The PDK used here is ASAP7 with modified .lib files: the timing, capacitance and power values were changed, while the .lef, .gds and wire RC files are unchanged. All results below are for the modified .lib, and differ from what the original PDK gives.

File: config.mk
export PLATFORM = asap7
export DESIGN_NAME = gpu_instruction_queue_flat
export DESIGN_NICKNAME = d
export VERILOG_FILES = /design/src/rtl/gpu_instr_pkg.sv /design/src/rtl/gpu_instruction_queue_if.sv /design/src/rtl/gpu_queue_mem.sv /design/src/rtl/gpu_instruction_queue.sv /design/src/flat_wrapper.sv
export SDC_FILE = /design/constraint.sdc
export NUM_CORES = 1
export LEC_CHECK = 0
export ABC_AREA = 1
export ABC_CLOCK_PERIOD_IN_PS = 812
export BUFFER_PORTS_ARGS = -buffer_cell BUFx2_ASAP7_75t_R
export CAP_MARGIN = 5
export CORE_MARGIN = 1.5
export CORE_UTILIZATION = 56
export CORNER = TC
export DETAILED_ROUTE_END_ITERATION = 12
export PLACE_DENSITY = 0.77
export SYNTH_ARGS = -nofsm -noshare
export SYNTH_HDL_FRONTEND = slang
export SYNTH_SLANG_ARGS = --single-unit
export TC_NLDM_LIB_FILES = /design/modified/asap7sc7p5t_AO_RVT_TT_nldm_211120.lib /design/modified/asap7sc7p5t_INVBUF_RVT_TT_nldm_220122.lib /design/modified/asap7sc7p5t_OA_RVT_TT_nldm_211120.lib /design/modified/asap7sc7p5t_SIMPLE_RVT_TT_nldm_211120.lib /design/modified/asap7sc7p5t_SEQ_RVT_TT_nldm_220123.lib
File: constraint.sdc
# times in ps, capacitances in fF
create_clock -name clk -period 812 [get_ports clk]
set_clock_uncertainty 15 [all_clocks]
set_input_delay 81.2 -clock clk [delete_from_list [all_inputs] [get_ports clk]]
set_output_delay 81.2 -clock clk [all_outputs]
set_load 1 [all_outputs]
File: src/rtl/gpu_instr_pkg.sv
// Shared types for the draw-instruction path: the packed instruction word
// carried through the queue and the opcode encoding used by the decoder.
package gpu_instr_pkg;

  typedef enum logic [3:0] {
    OP_NOP    = 4'h0,
    OP_LINE   = 4'h1,
    OP_RECT   = 4'h2,
    OP_CIRCLE = 4'h3,
    OP_FILL   = 4'h4,
    OP_CLEAR  = 4'h5
  } opcode_t;

  // Field order runs MSB to LSB; the coordinates match the 10-bit screen space
  typedef struct packed {
    logic [2:0] oct;
    logic [7:0] b;
    logic [7:0] g;
    logic [7:0] r;
    logic [7:0] rad;
    logic [9:0] y2;
    logic [9:0] x2;
    logic [9:0] y1;
    logic [9:0] x1;
    logic [3:0] opcode;
  } instr_t;

  localparam int INSTR_WIDTH = $bits(instr_t);

endpackage

File: src/rtl/gpu_instruction_queue_if.sv
// Handshake and status bundle between the command decoder (master) and the
// instruction queue (slave).
interface gpu_instruction_queue_if
  import gpu_instr_pkg::*;
#(
  parameter int DATA_WIDTH = INSTR_WIDTH,
  parameter int DEPTH      = 8
);

  localparam int CW = $clog2(DEPTH) + 1;

  logic                  push_i;
  logic [DATA_WIDTH-1:0] data_i;
  logic                  pop_i;
  logic                  flush_i;
  logic                  clear_err_i;
  logic [DATA_WIDTH-1:0] data_o;
  logic                  empty_o;
  logic                  full_o;
  logic                  almost_empty_o;
  logic                  almost_full_o;
  logic [CW-1:0]         count_o;
  logic                  overflow_o;
  logic                  underflow_o;

  modport master (
    output push_i, data_i, pop_i, flush_i, clear_err_i,
    input  data_o, empty_o, full_o, almost_empty_o, almost_full_o,
           count_o, overflow_o, underflow_o
  );

  modport slave (
    input  push_i, data_i, pop_i, flush_i, clear_err_i,
    output data_o, empty_o, full_o, almost_empty_o, almost_full_o,
           count_o, overflow_o, underflow_o
  );

endinterface

File: src/rtl/gpu_queue_mem.sv
// Instruction storage: one synchronous write port, one asynchronous read port.
// Entries are deliberately left unreset; validity is tracked by the queue count.
module gpu_queue_mem #(
  parameter int DATA_WIDTH = 79,
  parameter int DEPTH      = 8,
  localparam int AW        = $clog2(DEPTH)
) (
  input  logic                  clk,
  input  logic                  wr_en,
  input  logic [AW-1:0]         wr_addr,
  input  logic [DATA_WIDTH-1:0] wr_data,
  input  logic [AW-1:0]         rd_addr,
  output logic [DATA_WIDTH-1:0] rd_data
);

  logic [DATA_WIDTH-1:0] mem [DEPTH];

  always_ff @(posedge clk) begin
    if (wr_en) mem[wr_addr] <= wr_data;
  end

  assign rd_data = mem[rd_addr];

endmodule

File: src/rtl/gpu_instruction_queue.sv
// Show-ahead instruction queue between the command decoder and the rasteriser
// dispatcher, with thresholds, occupancy, synchronous flush and sticky errors.
module gpu_instruction_queue
  import gpu_instr_pkg::*;
#(
  parameter int DATA_WIDTH = INSTR_WIDTH,
  parameter int DEPTH      = 8,
  parameter int AF_THRESH  = DEPTH - 2,
  parameter int AE_THRESH  = 1
) (
  input logic                  clk,
  input logic                  n_rst,
  gpu_instruction_queue_if.slave q
);

  localparam int AW = $clog2(DEPTH);
  localparam int CW = $clog2(DEPTH) + 1;
  localparam logic [CW-1:0] DEPTH_C = CW'(DEPTH);
  localparam logic [CW-1:0] AF_C    = CW'(AF_THRESH);
  localparam logic [CW-1:0] AE_C    = CW'(AE_THRESH);

  logic [AW-1:0]         rd_ptr;
  logic [AW-1:0]         wr_ptr;
  logic [CW-1:0]         count;
  logic                  overflow;
  logic                  underflow;
  logic                  empty;
  logic                  full;
  logic                  pop_acc;
  logic                  push_acc;
  logic                  ovf_set;
  logic                  unf_set;
  logic [DATA_WIDTH-1:0] rd_data;

  assign empty = (count == '0);
  assign full  = (count == DEPTH_C);

  // Flush overrides everything, so requests arriving with it are neither
  // accepted nor counted as errors.
  assign pop_acc  = q.pop_i & ~empty & ~q.flush_i;
  assign push_acc = q.push_i & (~full | pop_acc) & ~q.flush_i;
  assign ovf_set  = q.push_i & ~push_acc & ~q.flush_i;
  assign unf_set  = q.pop_i & empty & ~q.flush_i;

  gpu_queue_mem #(
    .DATA_WIDTH (DATA_WIDTH),
    .DEPTH      (DEPTH)
  ) u_mem (
    .clk     (clk),
    .wr_en   (push_acc),
    .wr_addr (wr_ptr),
    .wr_data (q.data_i),
    .rd_addr (rd_ptr),
    .rd_data (rd_data)
  );

  always_ff @(posedge clk or negedge n_rst) begin
    if (!n_rst) begin
      rd_ptr <= '0;
      wr_ptr <= '0;
      count  <= '0;
    end else if (q.flush_i) begin
      rd_ptr <= '0;
      wr_ptr <= '0;
      count  <= '0;
    end else begin
      if (push_acc) wr_ptr <= wr_ptr + 1'b1;
      if (pop_acc)  rd_ptr <= rd_ptr + 1'b1;
      case ({push_acc, pop_acc})
        2'b10:   count <= count + 1'b1;
        2'b01:   count <= count - 1'b1;
        default: count <= count;
      endcase
    end
  end

  // A new error event takes precedence over a coincident clear.
  always_ff @(posedge clk or negedge n_rst) begin
    if (!n_rst) begin
      overflow  <= 1'b0;
      underflow <= 1'b0;
    end else begin
      if (ovf_set)            overflow <= 1'b1;
      else if (q.clear_err_i) overflow <= 1'b0;
      if (unf_set)            underflow <= 1'b1;
      else if (q.clear_err_i) underflow <= 1'b0;
    end
  end

  assign q.data_o         = empty ? '0 : rd_data;
  assign q.empty_o        = empty;
  assign q.full_o         = full;
  assign q.almost_empty_o = (count <= AE_C);
  assign q.almost_full_o  = (count >= AF_C);
  assign q.count_o        = count;
  assign q.overflow_o     = overflow;
  assign q.underflow_o    = underflow;

endmodule

File: src/flat_wrapper.sv
// flat-port wrapper written by rule: the top's interface ports become plain ports
module gpu_instruction_queue_flat import gpu_instr_pkg::*;
#(
  parameter int DATA_WIDTH = INSTR_WIDTH,
  parameter int DEPTH      = 8,
  parameter int AF_THRESH  = DEPTH - 2,
  parameter int AE_THRESH  = 1
)
  (clk, n_rst, q_push_i, q_data_i, q_pop_i, q_flush_i, q_clear_err_i, q_data_o, q_empty_o, q_full_o, q_almost_empty_o, q_almost_full_o, q_count_o, q_overflow_o, q_underflow_o);
  gpu_instruction_queue_if #(.DATA_WIDTH(DATA_WIDTH), .DEPTH(DEPTH)) q_i ();
  input logic clk;
  input logic n_rst;
  input wire logic [$bits(q_i.push_i)-1:0] q_push_i;
  input wire logic [$bits(q_i.data_i)-1:0] q_data_i;
  input wire logic [$bits(q_i.pop_i)-1:0] q_pop_i;
  input wire logic [$bits(q_i.flush_i)-1:0] q_flush_i;
  input wire logic [$bits(q_i.clear_err_i)-1:0] q_clear_err_i;
  output wire logic [$bits(q_i.data_o)-1:0] q_data_o;
  output wire logic [$bits(q_i.empty_o)-1:0] q_empty_o;
  output wire logic [$bits(q_i.full_o)-1:0] q_full_o;
  output wire logic [$bits(q_i.almost_empty_o)-1:0] q_almost_empty_o;
  output wire logic [$bits(q_i.almost_full_o)-1:0] q_almost_full_o;
  output wire logic [$bits(q_i.count_o)-1:0] q_count_o;
  output wire logic [$bits(q_i.overflow_o)-1:0] q_overflow_o;
  output wire logic [$bits(q_i.underflow_o)-1:0] q_underflow_o;
  assign q_i.push_i = q_push_i;
  assign q_i.data_i = q_data_i;
  assign q_i.pop_i = q_pop_i;
  assign q_i.flush_i = q_flush_i;
  assign q_i.clear_err_i = q_clear_err_i;
  assign q_data_o = q_i.data_o;
  assign q_empty_o = q_i.empty_o;
  assign q_full_o = q_i.full_o;
  assign q_almost_empty_o = q_i.almost_empty_o;
  assign q_almost_full_o = q_i.almost_full_o;
  assign q_count_o = q_i.count_o;
  assign q_overflow_o = q_i.overflow_o;
  assign q_underflow_o = q_i.underflow_o;
  gpu_instruction_queue #(.DATA_WIDTH(DATA_WIDTH), .DEPTH(DEPTH), .AF_THRESH(AF_THRESH), .AE_THRESH(AE_THRESH)) u_core (.clk(clk), .n_rst(n_rst), .q(q_i));
endmodule
File: asap7_excerpts/config.mk
# Some lines of asap7/config.mk
# The design's config.mk overrides what is set with ?=.
export DONT_USE_CELLS          = *x1p*_ASAP7* *xp*_ASAP7*
export DONT_USE_CELLS          += SDF* ICG*
export MIN_ROUTING_LAYER       ?= M2
export MIN_CLK_ROUTING_LAYER   ?= M4
export MAX_ROUTING_LAYER       ?= M7
File: asap7_excerpts/tech.lef
# Some lines of asap7/lef/asap7_tech_1x_201209.lef
LAYER M2
  TYPE ROUTING ;
  DIRECTION HORIZONTAL ;
  WIDTH 0.018 ;
  PITCH 0.045 0.036 ;
END M2
LAYER M3
  TYPE ROUTING ;
  DIRECTION VERTICAL ;
  PITCH 0.036 ;
  WIDTH 0.018 ;
END M3
LAYER M4
  TYPE ROUTING ;
  DIRECTION HORIZONTAL ;
  PITCH 0.048 ;
  WIDTH 0.024 ;
END M4
LAYER M5
  TYPE ROUTING ;
  DIRECTION VERTICAL ;
  PITCH 0.048 ;
  WIDTH 0.024 ;
END M5
LAYER M6
  TYPE ROUTING ;
  DIRECTION HORIZONTAL ;
  PITCH 0.064 ;
  WIDTH 0.032 ;
END M6
LAYER M7
  TYPE ROUTING ;
  DIRECTION VERTICAL ;
  PITCH 0.064 ;
  WIDTH 0.032 ;
  TYPE ROUTING ;
  DIRECTION VERTICAL ;
END M7
# Some lines of asap7/lef/asap7sc7p5t_28_R_1x_220121a.lef
SITE asap7sc7p5t
  CLASS CORE ;
  SIZE 0.054 BY 0.270 ;
END asap7sc7p5t
File: asap7_excerpts/setRC.tcl
# Some lines of asap7/setRC.tcl
# Resistance in kohm and capacitance in fF, per um of wire. Final timing uses extracted values instead.
set_layer_rc -layer M2 -resistance 4.62311E-02 -capacitance 1.84542E-01
set_layer_rc -layer M3 -resistance 3.63251E-02 -capacitance 1.53955E-01
set_layer_rc -layer M4 -resistance 2.03083E-02 -capacitance 1.89434E-01
set_layer_rc -layer M5 -resistance 1.93005E-02 -capacitance 1.71593E-01
set_layer_rc -layer M6 -resistance 1.18619E-02 -capacitance 1.76146E-01
set_layer_rc -layer M7 -resistance 1.25311E-02 -capacitance 1.47030E-01
set_wire_rc -signal -resistance 3.23151E-02 -capacitance 1.73323E-01
set_wire_rc -clock -resistance 5.13971E-02 -capacitance 1.44549E-01
File: asap7_excerpts/modified/cells.lib
/* modified .lib (not the original values) */
/* An excerpt, not the whole library; the values are the modified ones that the flow read. Cells:
   for some kinds of gate, the type with the most total area after synthesis. It also covers part of
   the worst setup path after layout. Delay tables are given for some arcs of that path, cut to the
   rows and columns near its slews and loads. The other tables are samples, cut to their first index
   points. Units and nominal conditions, the same in each file, are given once. Everything else is
   left out. */
/* /design/modified/asap7sc7p5t_AO_RVT_TT_nldm_211120.lib (modified) */
library (asap7sc7p5t_AO_RVT_TT_nldm_211120) {
  delay_model : table_lookup;
  capacitive_load_unit (1,ff);
  leakage_power_unit : "1pW";
  time_unit : "1ps";
  voltage_unit : "1V";
  input_threshold_pct_fall : 50;
  input_threshold_pct_rise : 50;
  nom_voltage : 0.7;
  output_threshold_pct_fall : 50;
  output_threshold_pct_rise : 50;
  slew_lower_threshold_pct_fall : 10;
  slew_lower_threshold_pct_rise : 10;
  slew_upper_threshold_pct_fall : 90;
  slew_upper_threshold_pct_rise : 90;
  lu_table_template (delay_template_7x7_x1) {
    variable_1 : input_net_transition;
    variable_2 : total_output_net_capacitance;
  }
  power_lut_template (power_template_7x7_x1) {
    variable_1 : input_transition_time;
    variable_2 : total_output_net_capacitance;
  }
  cell (AO21x1_ASAP7_75t_R) {
    area : 0.08748;
    leakage_power () {
      value : 190.493;
    }
    pin (Y) {
      direction : output;
      function : "(A1 * A2) + (B)";
      max_capacitance : 46.08;
      timing () {
        related_pin : "A1";
        timing_sense : positive_unate;
        timing_type : combinational;
        cell_fall (delay_template_7x7_x1) {
          index_1 ("5, 10, 20, 40, 80, 160, 320");
          index_2 ("0.72, 1.44");
          values ( \
            "16.5506, 19.1024", \
            "17.7815, 20.3366", \
            "20.5189, 23.064", \
            "25.1325, 27.7643", \
            "31.4373, 34.1806", \
            "40.2787, 43.1985", \
            "52.9175, 56.2039" \
          );
        }
      }
      internal_power () {
        related_pin : "B";
        when : "(!A1 * !A2)";
        rise_power (power_template_7x7_x1) {
          index_1 ("5, 10, 20");
          index_2 ("0.72, 1.44, 2.88");
          values ( \
            "0.136447, 0.14192, 0.146401", \
            "0.130831, 0.135995, 0.14064", \
            "0.125329, 0.129681, 0.135543" \
          );
        }
      }
    }
    pin (A1) {
      direction : input;
      capacitance : 0.695031;
    }
    pin (A2) {
      direction : input;
      capacitance : 0.712525;
    }
    pin (B) {
      direction : input;
      capacitance : 0.713421;
    }
  }
  cell (AOI21x1_ASAP7_75t_R) {
    area : 0.11664;
    pin (Y) {
      direction : output;
      function : "(!A1 * !B) + (!A2 * !B)";
      max_capacitance : 23.04;
      timing () {
        related_pin : "A2";
        timing_sense : negative_unate;
        timing_type : combinational;
        cell_rise (delay_template_7x7_x1) {
          index_1 ("5, 10, 20");
          index_2 ("0.72, 1.44, 2.88");
          values ( \
            "8.61286, 10.9893, 15.6946", \
            "9.76475, 12.1705, 16.8812", \
            "11.8577, 14.4225, 19.1664" \
          );
        }
      }
    }
    pin (A1) {
      direction : input;
      capacitance : 1.39065;
    }
    pin (A2) {
      direction : input;
      capacitance : 1.20411;
    }
    pin (B) {
      direction : input;
      capacitance : 1.41796;
    }
  }
}
/* /design/modified/asap7sc7p5t_INVBUF_RVT_TT_nldm_220122.lib (modified) */
library (asap7sc7p5t_INVBUF_RVT_TT_nldm_211120) {
  lu_table_template (delay_template_7x7_x1) {
    variable_1 : input_net_transition;
    variable_2 : total_output_net_capacitance;
  }
  cell (BUFx2_ASAP7_75t_R) {
    area : 0.0729;
    leakage_power () {
      value : 211.46;
    }
    pin (Y) {
      direction : output;
      function : "A";
      max_capacitance : 92.16;
      timing () {
        related_pin : "A";
        timing_sense : positive_unate;
        timing_type : combinational;
        cell_rise (delay_template_7x7_x1) {
          index_1 ("40, 80");
          index_2 ("1.44, 2.88, 5.76");
          values ( \
            "16.8538, 18.9344, 22.645", \
            "21.3351, 23.4777, 27.2152" \
          );
        }
      }
    }
    pin (A) {
      direction : input;
      capacitance : 0.486194;
    }
  }
  cell (BUFx6f_ASAP7_75t_R) {
    area : 0.1458;
    pin (Y) {
      direction : output;
      function : "A";
      max_capacitance : 184.32;
      timing () {
        related_pin : "A";
        timing_sense : positive_unate;
        timing_type : combinational;
        cell_fall (delay_template_7x7_x1) {
          index_1 ("160, 320");
          index_2 ("46.08, 92.16, 184.32");
          values ( \
            "45.3201, 60.7659, 91.6299", \
            "55.9168, 71.2242, 101.87" \
          );
        }
      }
    }
    pin (A) {
      direction : input;
      capacitance : 1.09461;
    }
  }
  cell (INVx1_ASAP7_75t_R) {
    area : 0.04374;
    leakage_power () {
      value : 139.664;
    }
    pin (Y) {
      direction : output;
      function : "!A";
      max_capacitance : 46.08;
    }
    pin (A) {
      direction : input;
      capacitance : 0.756312;
    }
  }
  cell (INVx4_ASAP7_75t_R) {
    area : 0.08748;
    pin (Y) {
      direction : output;
      function : "!A";
      max_capacitance : 184.32;
      timing () {
        related_pin : "A";
        timing_sense : negative_unate;
        timing_type : combinational;
        cell_fall (delay_template_7x7_x1) {
          index_1 ("80, 160");
          index_2 ("92.16, 184.32");
          values ( \
            "70.6247, 120.782", \
            "90.2189, 140.498" \
          );
        }
      }
    }
    pin (A) {
      direction : input;
      capacitance : 2.85047;
    }
  }
}
/* /design/modified/asap7sc7p5t_OA_RVT_TT_nldm_211120.lib (modified) */
library (asap7sc7p5t_OA_RVT_TT_nldm_211120) {
  lu_table_template (delay_template_7x7_x1) {
    variable_1 : input_net_transition;
    variable_2 : total_output_net_capacitance;
  }
  power_lut_template (power_template_7x7_x1) {
    variable_1 : input_transition_time;
    variable_2 : total_output_net_capacitance;
  }
  cell (OAI21x1_ASAP7_75t_R) {
    area : 0.11664;
    leakage_power () {
      value : 182.111;
    }
    pin (Y) {
      direction : output;
      function : "(!A1 * !A2) + (!B)";
      max_capacitance : 46.08;
      timing () {
        related_pin : "A1";
        timing_sense : negative_unate;
        timing_type : combinational;
        cell_rise (delay_template_7x7_x1) {
          index_1 ("5, 10");
          index_2 ("0.72, 1.44, 2.88");
          values ( \
            "9.91834, 12.6541, 18.0837", \
            "11.3747, 14.1379, 19.6018" \
          );
        }
      }
      internal_power () {
        related_pin : "B";
        when : "(!A1 * A2)";
        rise_power (power_template_7x7_x1) {
          index_1 ("5, 10, 20");
          index_2 ("0.72, 1.44");
          values ( \
            "0.625629, 0.632349", \
            "0.607406, 0.619576", \
            "0.599487, 0.603043" \
          );
        }
      }
    }
    pin (A1) {
      direction : input;
      capacitance : 1.14577;
    }
    pin (A2) {
      direction : input;
      capacitance : 0.981072;
    }
    pin (B) {
      direction : input;
      capacitance : 1.28821;
    }
  }
}
/* /design/modified/asap7sc7p5t_SIMPLE_RVT_TT_nldm_211120.lib (modified) */
library (asap7sc7p5t_SIMPLE_RVT_TT_nldm_211120) {
  lu_table_template (delay_template_7x7_x1) {
    variable_1 : input_net_transition;
    variable_2 : total_output_net_capacitance;
  }
  cell (AND2x2_ASAP7_75t_R) {
    area : 0.08748;
    leakage_power () {
      value : 329.529;
    }
    pin (Y) {
      direction : output;
      function : "(A * B)";
      max_capacitance : 92.16;
      timing () {
        related_pin : "A";
        timing_sense : positive_unate;
        timing_type : combinational;
        cell_rise (delay_template_7x7_x1) {
          index_1 ("5, 10");
          index_2 ("1.44, 2.88");
          values ( \
            "15.5011, 18.3594", \
            "16.4673, 19.3171" \
          );
        }
      }
    }
    pin (A) {
      direction : input;
      capacitance : 0.565491;
    }
    pin (B) {
      direction : input;
      capacitance : 0.615797;
    }
  }
  cell (NAND2x1_ASAP7_75t_R) {
    area : 0.08748;
    leakage_power () {
      value : 127.73;
    }
    pin (Y) {
      direction : output;
      function : "(!A) + (!B)";
      max_capacitance : 46.08;
      timing () {
        related_pin : "A";
        timing_sense : negative_unate;
        timing_type : combinational;
        cell_rise (delay_template_7x7_x1) {
          index_1 ("5, 10");
          index_2 ("0.72, 1.44");
          values ( \
            "7.05643, 9.07208", \
            "8.2229, 10.3047" \
          );
        }
      }
    }
    pin (A) {
      direction : input;
      capacitance : 1.27734;
    }
    pin (B) {
      direction : input;
      capacitance : 1.27753;
    }
  }
  cell (NOR2x1_ASAP7_75t_R) {
    area : 0.08748;
    leakage_power () {
      value : 114.067;
    }
    pin (Y) {
      direction : output;
      function : "(!A * !B)";
      max_capacitance : 46.08;
      timing () {
        related_pin : "A";
        timing_sense : negative_unate;
        timing_type : combinational;
        cell_rise (delay_template_7x7_x1) {
          index_1 ("5, 10");
          index_2 ("0.72, 1.44");
          values ( \
            "7.69181, 10.017", \
            "8.93795, 11.2815" \
          );
        }
      }
    }
    pin (A) {
      direction : input;
      capacitance : 1.3218;
    }
    pin (B) {
      direction : input;
      capacitance : 1.34268;
    }
  }
  cell (OR3x1_ASAP7_75t_R) {
    area : 0.08748;
    leakage_power () {
      value : 128.422;
    }
    pin (Y) {
      direction : output;
      function : "(A) + (B) + (C)";
      max_capacitance : 46.08;
      timing () {
        related_pin : "A";
        timing_sense : positive_unate;
        timing_type : combinational;
        cell_rise (delay_template_7x7_x1) {
          index_1 ("5, 10, 20");
          index_2 ("0.72, 1.44, 2.88");
          values ( \
            "10.5107, 12.9284, 17.5228", \
            "11.8345, 14.2476, 18.8492", \
            "14.1058, 16.5247, 21.1314" \
          );
        }
      }
    }
    pin (A) {
      direction : input;
      capacitance : 0.644745;
    }
    pin (B) {
      direction : input;
      capacitance : 0.602838;
    }
    pin (C) {
      direction : input;
      capacitance : 0.603149;
    }
  }
  cell (TIEHIx1_ASAP7_75t_R) {
    area : 0.04374;
    leakage_power () {
      value : 1.28894;
    }
    pin (H) {
      direction : output;
      function : "1";
    }
  }
  cell (XOR2x2_ASAP7_75t_R) {
    area : 0.16038;
    leakage_power () {
      value : 320.655;
    }
    pin (Y) {
      direction : output;
      function : "(A * !B) + (!A * B)";
      max_capacitance : 92.16;
      timing () {
        related_pin : "A";
        timing_sense : positive_unate;
        timing_type : combinational;
        when : "!B";
        cell_rise (delay_template_7x7_x1) {
          index_1 ("5, 10, 20");
          index_2 ("1.44, 2.88, 5.76");
          values ( \
            "17.246, 20.1708, 25.1835", \
            "18.1491, 21.072, 26.0846", \
            "19.8237, 22.7329, 27.7281" \
          );
        }
      }
    }
    pin (A) {
      direction : input;
      capacitance : 1.15105;
    }
    pin (B) {
      direction : input;
      capacitance : 1.21504;
    }
  }
}
/* /design/modified/asap7sc7p5t_SEQ_RVT_TT_nldm_220123.lib (modified) */
library (asap7sc7p5t_SEQ_RVT_TT_nldm_220123) {
  lu_table_template (delay_template_7x7) {
    variable_1 : input_net_transition;
    variable_2 : total_output_net_capacitance;
  }
  power_lut_template (passive_power_template_7x1) {
    variable_1 : input_transition_time;
  }
  cell (DFFASRHQNx1_ASAP7_75t_R) {
    area : 0.37908;
    pin (QN) {
      direction : output;
      function : "IQN";
      max_capacitance : 46.08;
      timing () {
        related_pin : "CLK";
        timing_sense : non_unate;
        timing_type : rising_edge;
        cell_rise (delay_template_7x7) {
          index_1 ("10, 20");
          index_2 ("11.52, 23.04");
          values ( \
            "110.373, 158.676", \
            "113.921, 162.06" \
          );
        }
      }
    }
    pin (CLK) {
      direction : input;
      capacitance : 0.407351;
    }
    pin (D) {
      direction : input;
      capacitance : 0.494278;
    }
    pin (RESETN) {
      direction : input;
      capacitance : 0.651015;
    }
    pin (SETN) {
      direction : input;
      capacitance : 0.949916;
    }
    ff (IQN,IQNN) {
      clear : "!SETN";
      clocked_on : "CLK";
      next_state : "!D";
      preset : "!RESETN";
    }
  }
  cell (DFFHQNx1_ASAP7_75t_R) {
    area : 0.2916;
    leakage_power () {
      value : 429.608;
    }
    pin (QN) {
      direction : output;
      function : "IQN";
      max_capacitance : 46.08;
    }
    pin (CLK) {
      direction : input;
      capacitance : 0.417768;
      internal_power () {
        when : "(!D * !QN)";
        fall_power (passive_power_template_7x1) {
          index_1 ("5, 10");
          values ( \
            "0.987, 0.981097" \
          );
        }
      }
    }
    pin (D) {
      direction : input;
      capacitance : 0.491763;
    }
    ff (IQN,IQNN) {
      clocked_on : "CLK";
      next_state : "!D";
    }
  }
}
The following results are with the modified .lib, not the original.
=== Cells and area after synthesis, for the excerpt's cell types ===
{| class="wikitable"
|+ Instances and area
! library cell !! number !! area (µm²)
|-
| DFFHQNx1 || 632 || 184.291
|-
| AO21x1 || 1428 || 124.921
|-
| OAI21x1 || 636 || 74.183
|-
| BUFx2 || 278 || 20.266
|-
| AOI21x1 || 82 || 9.564
|-
| DFFASRHQNx1 || 12 || 4.549
|-
| INVx1 || 97 || 4.243
|-
| BUFx6f || 22 || 3.208
|-
| NAND2x1 || 28 || 2.449
|-
| XOR2x2 || 5 || 0.802
|-
| NOR2x1 || 8 || 0.700
|-
| AND2x2 || 4 || 0.350
|-
| OR3x1 || 3 || 0.262
|-
| TIEHIx1 || 1 || 0.044
|-
| other types (10) || 55 || 5.468
|-
| total || 3291 || 435.300
|}

=== Cell delays on the worst setup path of the routed design ===
Loads are pin plus wire capacitance. Wire resistance can move a delay away from a plain table lookup.

* Path type: reg2out
* Launch clock arrival: 54.6 ps

{| class="wikitable"
|+ Arcs
! library cell !! arc !! transitions !! input wire delay (ps) !! slew at the input (ps) !! output load (fF) !! cell delay (ps) !! arrival at the output (ps)
|-
| DFFASRHQNx1 || CLK to QN || rise to rise || 0.0 || 12.1 || 12.19 || 112.9 || 167.6
|-
| INVx4 || A to Y || rise to fall || 2.4 || 127.9 || 125.07 || 74.5 || 244.5
|-
| BUFx6f || A to Y || fall to fall || 46.2 || 223.9 || 82.79 || 44.0 || 334.7
|-
| AO21x1 || A1 to Y || fall to fall || 50.7 || 166.6 || 0.95 || 41.7 || 427.2
|-
| AO21x1 || A1 to Y || fall to fall || 0.1 || 12.6 || 1.38 || 20.8 || 448.0
|-
| AOI21x1 || A2 to Y || fall to rise || 0.1 || 12.6 || 2.25 || 15.2 || 463.4
|-
| BUFx2 || A to Y || rise to rise || 0.7 || 41.6 || 1.20 || 16.6 || 480.7
|}

* Data arrival time: 480.8 ps
* Data required time: 715.8 ps
* Path slack: 235.0 ps

The following results are with the modified .lib, not the original.
==> results.cfg <==
[die]
io_pins = 174
core-area_um2 = 767
die_h_um = 30.9
die_area_um2 = 954
die_w_um = 30.9
start_util = 0.567
rows = 102

[worst_setup_path]
path_max_fanout = 135
r2r_cells = 8
crit_arrival_ps = 481
rr_startpoint = u_core.q.count_o[0]$_DFFE_PN0P_
critPathRequiredTime_ps = 716
r2r_slack_ps = 316
crit_path_start_kind = register
endpoint_kind = output pin
timing.setup.critical_path_class = register to output pin
setup.worst_path.start = u_core.rd_ptr[0]$_DFFE_PN0P_

[yosys]
synthXorXnorAreaFrac = 0.00184
netlist.area_leader.share = 0.423
synth_largest_area_cell = DFFHQNx1
synth_ff_type = DFFHQNx1
synth_comb_area_leader = compound AO/OA/AOI/OAI gates
seq_area_frac_synth = 0.434
yosysUniqueCellTypes = 24
synth_simple_gate_area_frac = 0.0121
synth-compound-area-share = 0.480
yosys-top-cells-area = DFFHQNx1 (42%), AO21x1 (29%), OAI21x1 (17%)
syn_avg_cell_area_um2 = 0.132
post-synth-top-count-cell = AO21x1
synth_adder_area_share = 0
async_flop_share = 0.0186
synth_top_cells_by_count = AO21x1 (1428), OAI21x1 (636), DFFHQNx1 (632), BUFx2 (278), INVx1 (97)
synth_area_um2 = 435
netlist_instances = 3291
synth-seq-cells = 644
yosys_warnings = 1

[route]
via_per_inst = 9.09
top_layer = M5
drt-initial-drc-count = 785
wl_m4_um = 1330
firstDrtPassIters = 4
wl_m3_um = 5240
drc = 0
finalWirelength_um = 10400
wl_per_cell_um = 2.96
wl_m2_um = 3590
antenna_left = 0
vias = 31800

[clock_tree]
cts_root_buf = BUFx8
clockBufferDepth = 3
cts_buffers = 35
cts_sinks = 644
worstSkewPairLatency_ps = 54
clkTransAtPathRegs_ps = 12
htreeDepth = 2
cts_tree = built

[layout]
antenna_cells = 0
drive_gt1_frac = 0.0911
syn_to_final_growth_pct = 3.04
nFillCells = 3735
nets = 3300

[power_and_ir_drop]
p_switching_mw = 1.29
peakVddDrop_mv = 5.08
clkPwrFrac = 0.162
switching_share = 0.257
pwr-share-seq = 0.487
p_int_mw = 3.72
p_leak_nw = 660
power_mw = 5.01
power_frac_comb = 0.351
power.density_mw_per_mm2 = 11200

[sta]
period_share = 0.711
hold_viol = 0
max_freq_ghz = 1.73
finalCriticalPeriod_ps = 577
relSlewSlack = -0.0155
finalSetupViolations = 0
drv_slew = 20
tightest_slew_ps = 325
grt_setup_unrepaired = no
tns_ps = 0

[global_route]
grt_pass1_vias = 29000
grt_overflow = 0
grt_usage = 0.126
grt_pass1_wl_um = 15800
grt_max_degree = 139

[status]
violations = slew limit
outcome = finished, violations left

[placed_design]
place_hpwl_um = 5400
globalplace.congestion = 0.540
portBuffers = 173

[job]
drv_cap = 0

[min_path]
holdCritPathClass = input port to asynchronous set/reset pin
power groups by stage:
stage	logic [mW]	clock network (mW)	registers, mW
final	1.76	0.811	2.44
after detailed placement	1.75	0	2.48
after global placement	1.73	0	2.47
after floorplan	1.49	0	2.46
after global routing	1.82	0.838	2.45
after CTS	1.75	0.813	2.44
placed cells by master, fill, tap and decap left out, drive strengths merged:
| cell type | n |
|---|---|
| INV | 106 |
| OR3 | 3 |
| XOR2 | 5 |
| AOI21 | 82 |
| NOR2 | 10 |
| NAND3 | 4 |
| DFFHQN | 632 |
| NAND2 | 30 |
| DFFASRHQN | 12 |
| AND2 | 4 |
| AO21 | 1428 |
| AND3 | 3 |
| TIEHI | 12 |
| BUF | 269 |
| OA21 | 1 |
| OAI21 | 636 |
| AO32 | 2 |
path summary, 6_finish.rpt:
path,to
min in group clk,u_core.q.underflow_o$_DFFE_PN0P_
max in group asynchronous,u_core.q.count_o[3]$_DFFE_PN0P_
hold reg to reg,u_core.u_mem.mem[7][38]$_DFFE_PP_
setup reg to reg,u_core.u_mem.mem[7][64]$_DFFE_PP_
setup / recovery,q_data_o[60]
hold / removal,u_core.rd_ptr[0]$_DFFE_PN0P_
flip-flops by register name, indices dropped and copies added, names as in the netlist:
| signal | count |
|---|---|
| u_core.u_mem.mem | 632 |
| u_core.q.count_o | 4 |
| u_core.rd_ptr | 3 |
| u_core.wr_ptr | 3 |
| u_core.q.overflow_o | 1 |
| u_core.q.underflow_o | 1 |
through the flow:
step | area, um2 | setup WS, ps | utilization | hold WS, ps | cells
floorplan | 436 | 524 | - | 44.0 | 3302
global placement | 434 | 332 | 0.565 | 47.1 | 3432
detailed placement | 434 | 328 | 0.565 | 47.5 | 3432
CTS | 448 | 284 | 0.584 | 6.52 | 3494
global route | 449 | 255 | 0.585 | 6.71 | 3495
finish | 449 | 235 | 0.585 | 9.60 | 3495
metal layers:
layer / track usage / vias up
M6: 0 / 0
M7: 0 / -
M4: 0.0260 / 209
M5: 0.0178 / 0
M3: 0.266 / 2465
M1: - / 11500
M2: 0.299 / 17600
cells by family after synthesis:
kind of cell | after synthesis
AND/OR/NAND/NOR | 54
flip-flops | 644
AO/OA/AOI/OAI | 2149
other | 1
buffers and inverters | 438
XOR/XNOR | 5
critical path, stage by stage, from the launching register on:
cell and delay (ps):
DFFASRHQNx1 113, INVx4 75, BUFx6f 44, AO21x1 42, AO21x1 21, AOI21x1 15, BUFx2 17
timing repair:
item                      in CTS  in global routing
hold buffers                   1                  0
hold endpoints to repair      12                  0
gates resized for setup        0                  0
setup buffers                  0                  0
layout make-up:
| cell class | instances | area (um2) | area share |
|---|---|---|---|
| inverter | 101 | 4.67 | 0.0104 |
| tie | 12 | 0.525 | 0.00117 |
| clock buffer | 56 | 14.2 | 0.0317 |
| sequential | 644 | 189 | 0.421 |
| timing repair buffer | 213 | 17.4 | 0.0387 |
| multi-input combinational | 2208 | 215 | 0.479 |
| clock inverter | 5 | 0.379 | 0.000845 |
| tap | 256 | 7.46 | 0.0166 |
(Power assumes the default switching activity.)
